===== config.mk =====
export PLATFORM = asap7
export DESIGN_NAME = snn_inference_sequencer
export DESIGN_NICKNAME = d
export VERILOG_FILES = /design/src/rtl/snn_inference_sequencer.sv
export SDC_FILE = /design/constraint.sdc
export NUM_CORES = 1
export LEC_CHECK = 0
export BUFFER_PORTS_ARGS = -buffer_cell BUFx2_ASAP7_75t_R
export CAP_MARGIN = 15
export CORE_MARGIN = 1
export CORE_UTILIZATION = 35
export CORNER = BC
export CTS_BUF_LIST = BUFx4_ASAP7_75t_R
export DETAILED_ROUTE_END_ITERATION = 8
export SLEW_MARGIN = 0
export SYNTH_ARGS = -nofsm -noshare
export SYNTH_HDL_FRONTEND = slang
export SYNTH_SLANG_ARGS = --single-unit

===== constraint.sdc =====
# times in ps, capacitances in fF
create_clock -name ACLK -period 260 [get_ports ACLK]
set_clock_uncertainty 20 [all_clocks]
set_input_delay 26 -clock ACLK [delete_from_list [all_inputs] [get_ports ACLK]]
set_output_delay 26 -clock ACLK [all_outputs]
set_load 3 [all_outputs]

===== src/rtl/snn_inference_sequencer.sv =====
// Sequences one SNN inference: streams the stored image to the core, pulses start, waits for done or watchdog.
// Latency: request edge -> LOAD next cycle; IMAGE_SIZE pixel beats; CORE_START one cycle after the last beat.
// Backpressure: pixel stream stalls (VALID, index, pixel held) while CORE_PIXEL_READY is low.
//
// Ports:
//   ACLK / ARESETN          clock, synchronous active-low reset
//   NEW_IMAGE               level from register file; each rising edge requests one inference
//   PIX_ADDR / PIX_DATA     combinational read port into the register-file image array
//   CORE_PIXEL*             valid/ready pixel stream to the core (pixel + index)
//   CORE_START / CORE_DONE  one-cycle start pulse out, one-cycle completion pulse in
//   CORE_DIGIT              core result, sampled when CORE_DONE is high in RUN
//   COPROCESSOR_RDY         result valid and no inference in progress
//   INFERED_DIGIT / TIMEOUT last result (8'hFF on watchdog abort) and abort flag
//   BUSY                    sequencer not idle
module snn_inference_sequencer #(
    parameter int IMAGE_SIZE      = 256,
    parameter int IMAGE_SIZE_BITS = $clog2(IMAGE_SIZE),
    parameter int PIXEL_BITS      = 8,
    parameter int TIMEOUT_CYCLES  = 65536,
    parameter int TIMER_BITS      = $clog2(TIMEOUT_CYCLES)
) (
    input  logic                       ACLK,
    input  logic                       ARESETN,
    input  logic                       NEW_IMAGE,
    output logic [IMAGE_SIZE_BITS-1:0] PIX_ADDR,
    input  logic [PIXEL_BITS-1:0]      PIX_DATA,
    output logic [PIXEL_BITS-1:0]      CORE_PIXEL,
    output logic [IMAGE_SIZE_BITS-1:0] CORE_PIXEL_IDX,
    output logic                       CORE_PIXEL_VALID,
    input  logic                       CORE_PIXEL_READY,
    output logic                       CORE_START,
    input  logic                       CORE_DONE,
    input  logic [7:0]                 CORE_DIGIT,
    output logic                       COPROCESSOR_RDY,
    output logic [7:0]                 INFERED_DIGIT,
    output logic                       TIMEOUT,
    output logic                       BUSY
);

    typedef enum logic [1:0] {
        S_IDLE  = 2'd0,
        S_LOAD  = 2'd1,
        S_START = 2'd2,
        S_RUN   = 2'd3
    } state_t;

    localparam logic [IMAGE_SIZE_BITS-1:0] LAST_IDX  = IMAGE_SIZE_BITS'(IMAGE_SIZE - 1);
    localparam logic [TIMER_BITS-1:0]      LAST_TICK = TIMER_BITS'(TIMEOUT_CYCLES - 1);

    state_t                       state;
    logic [IMAGE_SIZE_BITS-1:0]   pixel_idx;
    logic [TIMER_BITS-1:0]        timer;
    logic                         pending;
    logic                         new_image_q;
    logic                         core_start_q;
    logic                         rdy_q;
    logic [7:0]                   digit_q;
    logic                         timeout_q;
    logic                         req;

    // A level held high yields exactly one request.
    assign req = NEW_IMAGE & ~new_image_q;

    always_ff @(posedge ACLK) begin
        if (!ARESETN) begin
            state        <= S_IDLE;
            pixel_idx    <= '0;
            timer        <= '0;
            pending      <= 1'b0;
            new_image_q  <= 1'b0;
            core_start_q <= 1'b0;
            rdy_q        <= 1'b0;
            digit_q      <= 8'h00;
            timeout_q    <= 1'b0;
        end else begin
            new_image_q  <= NEW_IMAGE;
            core_start_q <= 1'b0;

            // Only one request can be queued behind the running inference;
            // later ones collapse into the same pending flag.
            if (req && (state != S_IDLE)) begin
                pending <= 1'b1;
            end

            case (state)
                S_IDLE: begin
                    if (req || pending) begin
                        state     <= S_LOAD;
                        pending   <= 1'b0;
                        pixel_idx <= '0;
                        rdy_q     <= 1'b0;
                    end
                end
                S_LOAD: begin
                    if (CORE_PIXEL_READY) begin
                        if (pixel_idx == LAST_IDX) begin
                            pixel_idx    <= '0;
                            state        <= S_START;
                            // Registered so the pulse lines up with the START cycle.
                            core_start_q <= 1'b1;
                        end else begin
                            pixel_idx <= pixel_idx + IMAGE_SIZE_BITS'(1);
                        end
                    end
                end
                S_START: begin
                    timer <= '0;
                    state <= S_RUN;
                end
                S_RUN: begin
                    // Completion takes priority over a watchdog expiry in the same cycle.
                    if (CORE_DONE) begin
                        digit_q   <= CORE_DIGIT;
                        timeout_q <= 1'b0;
                        rdy_q     <= 1'b1;
                        state     <= S_IDLE;
                    end else if (timer == LAST_TICK) begin
                        digit_q   <= 8'hFF;
                        timeout_q <= 1'b1;
                        rdy_q     <= 1'b1;
                        state     <= S_IDLE;
                    end else begin
                        timer <= timer + TIMER_BITS'(1);
                    end
                end
                default: state <= S_IDLE;
            endcase
        end
    end

    assign PIX_ADDR         = pixel_idx;
    assign CORE_PIXEL_IDX   = pixel_idx;
    assign CORE_PIXEL       = PIX_DATA;
    assign CORE_PIXEL_VALID = (state == S_LOAD);
    assign CORE_START       = core_start_q;
    assign COPROCESSOR_RDY  = rdy_q;
    assign INFERED_DIGIT    = digit_q;
    assign TIMEOUT          = timeout_q;
    assign BUSY             = (state != S_IDLE);

endmodule

Word level (Yosys, flattened, before mapping)
Cells that the tools add are included.
- $add $sub $neg: 2
- equality and inequality tests: 11
- multiplexer cells: 24
- bitwise logic cells: 2
- reduce and logical (&&, ||, !) cells: 14
- operator list (operator ; count):
    2-to-1 mux 8 bit ; 5
    2-to-1 mux 16 bit ; 2
    one-hot mux 16 bit (2 select lines) ; 1
    adder 16 x 1 -> 16 bit, second input constant ; 1
    equality test 16 bit, second input constant ; 1
    one-hot mux 8 bit (2 select lines) ; 1
    AND reduction 3 bit ; 4
    2-to-1 mux 2 bit ; 5
    nonzero test 2 bit ; 5
    adder 8 x 1 -> 8 bit, second input constant ; 1
    equality test 8 bit, second input constant ; 1
    2-to-1 mux 1 bit ; 8
    one-hot mux 2 bit (4 select lines) ; 1
    != test 2 bit, second input constant ; 3
    equality test 2 bit, second input constant ; 2
    != test 2 x 1 -> 1 bit, second input constant ; 2
    AND reduction 4 bit ; 1
    != test 3 bit, second input constant ; 1
    equality test 2 x 1 -> 1 bit, second input constant ; 1
    logical NOT 2 bit ; 1
    one-hot mux 1 bit (2 select lines) ; 1
    AND reduction 2 bit ; 1
    bitwise AND 1 bit ; 1
    logical AND 1 bit ; 1
    other kinds (2) ; 2
- flip-flop bits (word level): 39
- input port bits: 21
- logic and storage cells: 62

Logic depth before layout (Yosys ltp)
Gate-level depths: netlist (run 1).
- depth in word-level cells: 6
- depth in mapped cells: 8
- gate-level depth less buffers: 5

Worst setup path before layout (run 1)
No wires, ideal clock.
- path kind: reg2reg
- start point: register timer[6]
- end point: register timer[10]
- library setup time: 15.1 ps
- arrival time: 204.4 ps
- data required time: 224.9 ps
- slack: 20.4 ps
- cell stages (with the launch flop): 8
- path buffers: 2
- period minus slack after synthesis: 239.6 ps
- cell sequence: DFFHQNx1 OR5x1 OR3x1 BUFx6f OAI21x1 BUFx2 AND3x1 OA31x2
- longest elaborated chain between the ends: 4
- RTL lines (item ; RTL line ; text):
    from (decl) ; 52 ; logic [TIMER_BITS-1:0] timer;
    from (signal assigned) ; 123 ; timer <= timer + TIMER_BITS'(1);
    adder 16 x 1 -> 16 bit ; 123 ;
    2-to-1 mux 16 bit ; 117 ; end else if (timer == LAST_TICK) begin
    2-to-1 mux 16 bit ; 112 ; if (CORE_DONE) begin
    one-hot mux 16 bit (2 select lines) ; 85 ; case (state)
Several ways; a longest one is shown, not always the timed one. The select of a mux whose other input is x is not followed.
A chain may end at the register's enable or synchronous reset.

Worst setup path after layout (run 1)
Ends and elaborated chain as after synthesis.

==> results of run 1 <==
[layout make-up]
type,count,area (sq um),share of cell area (%)
Clock buffer,6,0.612,1.74
Clock inverter,2,0.117,0.331
Tap cell,68,1.98,5.62
Sequential cell,39,11.4,32.2
Multi-Input combinational cell,143,15.0,42.6
Inverter,43,1.88,5.33
Timing Repair Buffer,58,4.27,12.1
[tightest hold or removal path, stage by stage]
cell    delay [ps]
BUFx2           10
BUFx2           12
OA21x2          16
OA21x2          11
[cells in the final DEF (no fill, tap or decap), drive strengths merged]
cell type,n
OR5,2
OR3,6
NOR3,1
OAI21,6
OA21,25
DFFHQN,39
AO31,1
OA211,6
AOI211,1
AOI21,2
AO32,6
AO21,10
OR4,8
AND2,17
AND4,3
AND3,12
NOR2,10
INV,45
BUF,64
AO22,4
AND5,2
OA31,1
OR2,6
NAND2,8
OA221,3
XNOR2,3
[path summary, 6_finish.rpt]
check,endpoint,slack (ps),cells past startpoint
worst min-delay path,INFERED_DIGIT[3],0.3,4
worst min register to register,INFERED_DIGIT[3],26,2
worst max register to register,timer[10],19,5
worst max-delay path,timer[10],19,5
[registers in the layout, indices dropped and copies added (netlist names), 2 cells and up]
signal,cells
timer,16
CORE_PIXEL_IDX,8
INFERED_DIGIT,8
state,2
[through the flow]
stage               hold WS [ps]  total power [W]  cell area [sq um]  utilization (%)  setup slack (ps)
finish                     0.270         0.000404               35.3             41.4              19.5
detailed placement          22.6         0.000274               33.5             39.3              16.3
global route               0.183         0.000413               35.3             41.4              12.4
floorplan                   8.96         0.000270               30.5                -              20.4
CTS                        0.111         0.000406               35.3             41.4              18.7
global placement            22.5         0.000273               33.5             39.3              19.0
[routing by layer]
metal,track usage (%),routed length (um),vias up
M7,0,0,-
M6,0,0,0
M5,2.60,28,0
M4,1.90,42,42
M3,10.8,255,94
M2,11.6,220,1165
M1,-,-,910
[cells by family (layout without fill, tap and decap cells)]
kind of cell / after synthesis / after routing
AO/OA/AOI/OAI: 65 / 65
XOR/XNOR: 3 / 3
buffers and inverters: 71 / 109
flip-flops: 39 / 39
AND/OR/NAND/NOR: 75 / 75
[what timing repair did]
item | 4_1_cts | 5_1_grt
hold buffers | 14 | 0
hold endpoints to repair | 11 | 0
resized for setup | 0 | 0
setup buffers | 0 | 0
[power by group]
part           switching [W]  leakage, nW  total [W]  internal [W]
sequential        0.00000219         6.42   0.000229      0.000227
clock              0.0000769        0.522   0.000135     0.0000578
combinational      0.0000202         14.9  0.0000401     0.0000199
==> impl_metrics.tcl, run 1 <==
set metrics [dict create \
    status "completed" \
    crit_arrival_ps 255 \
    numPortBuffers 41 \
    drcViolationCount 0 \
    hold_viol 0 \
    ys_seq_area_share_pct 37.2 \
    drv_slew 0 \
    worst_setup_path_end_kind "flip-flop" \
    worst_ep_required_time_ps 274 \
    synth_comb_area_leader "compound AO/OA/AOI/OAI gates" \
    post-place-cells 337 \
    netlist.top_cell.by_area "DFFHQNx1" \
    wl_per_cell_um 1.52 \
    synthSimpleGateAreaFrac_pct 22.7 \
    die-area_sq_um 129 \
    criticalPathCategory "flip-flop to flip-flop" \
    routed_wl_um 547 \
    timing.slew.headroom_pct 58.5 \
    crit_slowest_cell "DFFHQNx1" \
    path_buf_inv 0 \
    path_cells "OR5x1 > OR3x1 > OAI21x1 > AND3x1 > OA31x2" \
    postRouteAntennaNets 0 \
    viasPerCell 6.16 \
    tightest_slew_ps 133 \
    cts_tree "done" \
    fin_nets 311 \
    grt.total_usage_pct 5.50 \
    clk_pin_slew_ps 18 \
    grt_pass1_vias 2081 \
    area_growth_pct 15.5 \
    core_area_sq_um 85.3 \
    crit_family "simple AND/OR/NAND/NOR gates" \
    clockRootBuffer "BUFx4" \
    hold_class "input pin to flip-flop" \
    syn_avg_cell_area_sq_um 0.121 \
    timing.max_cap.violations 0 \
    synth_seq_cells 39 \
    slowest_delay_ps 46 \
    stdcell_count 359 \
    synth_top_area_share_pct 37.2 \
    ctsLongestPathBuffers 2 \
    synth_nets 274 \
    synth_ff_type "DFFHQNx1" \
    rsz0062_at_grt "no" \
    synth_adder_area_share_pct 0 \
    pin_count 58 \
    fillers 435 \
    clock_latency_ps 42 \
    start_util_pct 35.8 \
    grt_max_degree 44 \
    htree_num_levels 2 \
    drive_gt1_share_pct 44.7 \
    power.leakage_nw 21.9 \
    synthesis.area_sq_um 30.5 \
    cp-startpoint "timer[6]" \
    yosys.cell_types.count 31 \
    finalSetupViolCount 0 \
    die_w_um 11.3 \
    synth_xor_area_share_pct 1.58 \
    place_congestion 0.499 \
    ir_drop_mv 3.09 \
    period_share_pct 92.5 \
    fmax_ghz 4.16 \
    hpwl_um 386 \
    synthTopCellsByArea "DFFHQNx1 (37%), OA21x2 (8.4%), INVx1 (6.2%)" \
    grt_remaining_overflow 0 \
    reg2reg_from "timer[6]" \
    startpoint_type "flip-flop" \
    yosysMostFrequentCell "INVx1" \
    hold_path.startpoint "CORE_DIGIT[3]" \
    syn_inst 253 \
    ys_top_cells_by_count "INVx1 (43), DFFHQNx1 (39), OA21x2 (25), BUFx2 (24), AND2x2 (17)" \
    cts.sinks 39 \
    period_needed_ps 241 \
    grt_pass1_wl_um 911 \
    synthArstFlopShare_pct 0 \
    ys_warn_count 1 \
    fin_setup_tns_ps 0 \
    fp-row-count 34 \
    drtIter0Drc 37 \
    num_vias 2211 \
    die_h_um 11.3 \
    p_per_area_mw_per_mm2 11500 \
    critPathMaxFanout 13 \
    synth_compound_gate_area_share_pct 24.9 \
    first_pass_iters 3 \
    cts_buffers 5 \
    antennaDiodeCount 0 \
]
(Power assumes the default switching activity.)
==> inputs of run 2 (changes only) <==
- CTS_BUF_LIST: BUFx4_ASAP7_75t_R -> default
- SETUP_SLACK_MARGIN: default -> 20.0
==> run 2 against run 1 <==
Net effect: global-route usage shrank 0.068 points; power down 3.0%; flip-flop and latch count is the same; combinational power down 2%; die area unchanged.
==> impl_metrics.tcl, run 2 (synthesized netlist as in run 1, its figures left out) <==
set metrics [dict create \
    num_vias 2203 \
    antennaDiodeCount 0 \
    largest-register "timer" \
    crit_family "simple AND/OR/NAND/NOR gates" \
    hold_end "INFERED_DIGIT[1]" \
    fmax_ghz 4.28 \
    grt_remaining_overflow 0 \
    fin_nets 312 \
    ctsLongestPathBuffers 2 \
    crit_slowest_cell "DFFHQNx1" \
    numPortBuffers 41 \
    die_h_um 11.3 \
    crit_arrival_ps 246 \
    period_share_pct 89.8 \
    path_buf_inv 1 \
    power_w 0.000392 \
    drcViolationCount 0 \
    rsz0062_at_grt "no" \
    reg2reg_from "timer[6]" \
    ir_drop_mv 2.86 \
    die_w_um 11.3 \
    utilization_pct 41.6 \
    whs_path_depth 4 \
    hold_class "input pin to flip-flop" \
    viasPerCell 6.12 \
    startpoint_type "flip-flop" \
    wl_per_cell_um 1.54 \
    post-place-cells 337 \
    worst_setup_path_end_kind "flip-flop" \
    drive_gt1_share_pct 45.2 \
    first_pass_iters 3 \
    reg2reg_to "timer[5]" \
    clockRootBuffer "BUFx2" \
    path_cells "OR5x1 > OR3x1 > OAI21x1 > BUFx3 > AO22x1 > AO32x1" \
    largest_reg_flops 16 \
    hold_path.startpoint "CORE_DIGIT[1]" \
    cts_buffers 5 \
    timing.slew.headroom_pct 60.7 \
    final_common_cell "BUFx2" \
    routed_wl_um 553 \
    clk_pin_slew_ps 26 \
    period_needed_ps 234 \
    r2r_slack_ps 26 \
    die-area_sq_um 129 \
    ff2ff_path_depth 6 \
    power.leakage_nw 22.4 \
    area_growth_pct 16.1 \
    start_util_pct 35.8 \
    stdcell_count 360 \
    clock_latency_ps 39 \
    final_cell_mix "BUFx2 (58), INVx1 (42), DFFHQNx1 (39)" \
    wl_m3_um 257 \
    hold_viol 0 \
    hold_slack_ps 2.16 \
    wl_m2_um 226 \
    hpwl_um 386 \
    grt_pass1_vias 2082 \
    m4_length_um 40 \
    place_congestion 0.499 \
    drtIter0Drc 29 \
    drv_slew 0 \
    slowest_delay_ps 48 \
    grt_pass1_wl_um 906 \
    postRouteAntennaNets 0 \
    fin_setup_tns_ps 0 \
    grt_max_degree 44 \
    timing.max_cap.violations 0 \
    critPathMaxFanout 7 \
    cts_tree "done" \
    cts.sinks 39 \
    htree_num_levels 2 \
    pin_count 58 \
    p_per_area_mw_per_mm2 11100 \
    finalSetupViolCount 0 \
    status "completed" \
    tightest_slew_ps 126 \
    worst_ep_required_time_ps 272 \
    core_area_sq_um 85.3 \
    grt.total_usage_pct 5.43 \
    fp-row-count 34 \
    criticalPathCategory "flip-flop to flip-flop" \
]
run 2: cell types whose count changed in the layout (fill, tap and decap cells not counted):
cell,change
BUFx4,-6
BUFx2,+3
INVx1,-1
OA211x2,+1
INVx2,-1
BUFx4f,+2
BUFx3,+2
BUFx6f,+1
run 2: report_power, final:
part           leakage, nW  internal [W]  total (W)  switching (W)
sequential            6.42      0.000227   0.000229     0.00000217
combinational         15.5     0.0000191  0.0000392      0.0000200
clock                0.435     0.0000493   0.000124      0.0000749
run 2: area by class of cell:
cell class              count  area, sq um
clock buffers               8        0.671
fillers                   439         49.8
inverters                  43         1.90
multi-input cells         144         15.1
flip-flops and latches     39         11.4
well taps                  68         1.98
repair buffers             58         4.37
run 2: how the worst max path moves through the flow:
stage / start / to / slack, ps / cells after the start
after global placement: timer[6] / timer[10] / 19 / 5
after detailed placement: timer[6] / timer[10] / 16 / 5
final: timer[6] / timer[5] / 26 / 6
after CTS: timer[6] / timer[1] / 21 / 5
after floorplan: timer[6] / timer[10] / 20 / 7
after global routing: timer[6] / timer[13] / 21 / 6
run 2: what timing repair did:
| action | 4_1_cts | 5_1_grt |
|---|---|---|
| gates cloned | 0 | 1 |
| setup buffers | 3 | 0 |
| setup endpoints to repair | 1 | 4 |
| resized for setup | 0 | 1 |
| hold buffers | 10 | 1 |
| hold endpoints to repair | 10 | 1 |
| pin swaps | 1 | 1 |
run 2: worst register-to-register path: stages, from the launching register on:
cell	delay (ps)
DFFHQNx1	48
OR5x1	45
OR3x1	37
OAI21x1	19
BUFx3	21
AO22x1	18
AO32x1	19
run 2: through the flow:
| stage | setup WS (ps) | area, sq um |
|---|---|---|
| 6_report | 26.5 | 35.4 |
| 5_1_grt | 20.9 | 35.4 |
| 3_3_place_gp | 19.0 | 33.5 |
| 2_1_floorplan | 20.4 | 30.5 |
| 4_1_cts | 20.7 | 35.2 |
| 3_5_place_dp | 16.3 | 33.5 |
run 2: layer usage:
metal | part of all wire (%) | track usage [%] | up-vias
M5 | 5.1 | 2.50 | 0
M1 | - | - | 915
M7 | 0 | 0 | -
M3 | 46 | 10.8 | 81
M2 | 41 | 11.4 | 1165
M4 | 7.2 | 1.80 | 42
M6 | 0 | 0 | 0
==> inputs of run 3 (changes only) <==
- CORE_MARGIN: 1 -> 1.2
==> run 3 against run 2 <==
Net effect: critical path depth unchanged; die area increased by 7.2%; largest power group unchanged; clock-buffer cell count decreased by 1; largest cell class unchanged; sequential share of layout area decreased by 0.37 points; global-route usage decreased by 0.53 points.
==> impl_metrics.tcl, run 3 (synthesized netlist as in run 1, its figures left out) <==
set metrics [dict create \
    status "completed" \
    hold_viol 0 \
    drive_gt1_share_pct 45.9 \
    worst_setup_path_end_kind "flip-flop" \
    first_pass_iters 3 \
    critPathMaxFanout 7 \
    antennaDiodeCount 0 \
    fp-row-count 34 \
    fin_nets 316 \
    grt_remaining_overflow 0 \
    criticalPathCategory "flip-flop to flip-flop" \
    cts.sinks 39 \
    tightest_slew_ps 122 \
    rsz0062_at_grt "no" \
    clockRootBuffer "BUFx2" \
    postRouteAntennaNets 0 \
    finalSetupViolCount 0 \
    timing.max_cap.violations 0 \
    clock_latency_ps 40 \
    clk_pin_slew_ps 28 \
    hold_class "input pin to flip-flop" \
    final_cell_mix "BUFx2 (61), INVx1 (42), DFFHQNx1 (39)" \
    reg2reg_to "timer[10]" \
    period_needed_ps 233 \
    grt_pass1_wl_um 888 \
    die_w_um 11.7 \
    core_area_sq_um 85.3 \
    power.leakage_nw 22.7 \
    r2r_slack_ps 27 \
    fin_area_sq_um 35.9 \
    area_growth_pct 17.4 \
    drtIter0Drc 48 \
    hpwl_um 391 \
    ctsLongestPathBuffers 2 \
    num_vias 2202 \
    start_util_pct 35.8 \
    cp-startpoint "timer[4]" \
    place_congestion 0.526 \
    crit_arrival_ps 245 \
    timing.slew.headroom_pct 61.8 \
    viasPerCell 6.05 \
    die-area_sq_um 138 \
    period_share_pct 89.8 \
    pin_count 58 \
    ff2ff_path_depth 6 \
    place_area_sq_um 33.5 \
    drv_slew 0 \
    routed_wl_um 557 \
    grt_pass1_vias 2069 \
    drcViolationCount 0 \
    die_h_um 11.7 \
    numPortBuffers 41 \
    reg2reg_from "timer[4]" \
    grt.total_usage_pct 4.90 \
    htree_num_levels 2 \
    cts_buffers 5 \
    fmax_ghz 4.28 \
    wl_per_cell_um 1.53 \
    hold_slack_ps 1.51 \
    fin_setup_tns_ps 0 \
    ir_drop_mv 2.69 \
    largest-register "timer" \
    grt_max_degree 44 \
    p_per_area_mw_per_mm2 11400 \
    critPathCapture "timer[10]" \
    final_common_cell "BUFx2" \
    startpoint_type "flip-flop" \
    cts_tree "done" \
    worst_ep_required_time_ps 271 \
    fillers 460 \
    largest_reg_flops 16 \
]
[run 3: cell types whose count changed in the layout (fill, tap and decap cells not counted)]
cell,delta
BUFx4f,-1
BUFx2,+3
BUFx12,+1
INVx3,+1
[run 3: worst max-delay path, stage by stage (launching register included)]
cell,delay (ps)
DFFHQNx1,49
OR5x1,42
OR3x1,36
OAI21x1,19
BUFx6f,18
AND3x1,20
OA31x2,19
[run 3: where the power goes]
group	total [W]	switching, W	internal [W]
sequential	0.000229	0.00000221	0.000227
combinational	0.0000404	0.0000202	0.0000201
clock	0.000141	0.0000779	0.0000635
[run 3: metrics by stage]
stage                     cells  total power (W)  worst slack, ps  utilization [%]
final                       364         0.000411             26.6             42.0
after global routing        364         0.000421             20.5             42.0
after CTS                   359         0.000412             20.2             41.5
after detailed placement    337         0.000274             16.7             39.3
after global placement      337         0.000273             18.5             39.3
after floorplan             253         0.000270             20.4                -
[run 3: area by class of cell]
type	instances	area (sq um)	area share [%]
Timing Repair Buffer	62	4.67	13.0
Clock buffer	7	0.714	1.99
Inverter	43	1.90	5.29
Tap cell	68	1.98	5.53
Multi-Input combinational cell	144	15.1	42.3
Sequential cell	39	11.4	31.7
Clock inverter	1	0.0729	0.203
[run 3: metal layers]
metal  up-vias  share of wire (%)  global-route usage [%]  wire length (um)
M7           -                  0                       0                 0
M6           0                  0                  0.0462                 0
M5           2                4.8                    2.43                27
M4          34                6.3                    1.66                35
M3          90                 48                    9.74               266
M2        1153                 41                    10.1               227
M1         923                  -                       -                 -
[run 3: timing repair]
| action | in CTS | in global routing |
|---|---|---|
| setup endpoints to repair | 1 | 3 |
| hold endpoints to repair | 10 | 3 |
| gates resized for setup | 0 | 1 |
| setup buffers | 2 | 1 |
| hold buffers | 12 | 3 |
| pin swaps | 1 | 1 |
| cloned | 0 | 1 |
[run 3: how the worst min path moves through the flow]
stage | from | end | slack, ps | cells past startpoint
global route | CORE_DIGIT[6] | INFERED_DIGIT[6] | 0.09 | 4
global placement | NEW_IMAGE | new_image_q | 23 | 2
floorplan | NEW_IMAGE | new_image_q | 9 | 1
finish | CORE_DIGIT[5] | INFERED_DIGIT[5] | 2 | 4
detailed placement | NEW_IMAGE | new_image_q | 22 | 2
CTS | NEW_IMAGE | new_image_q | 0.1 | 4
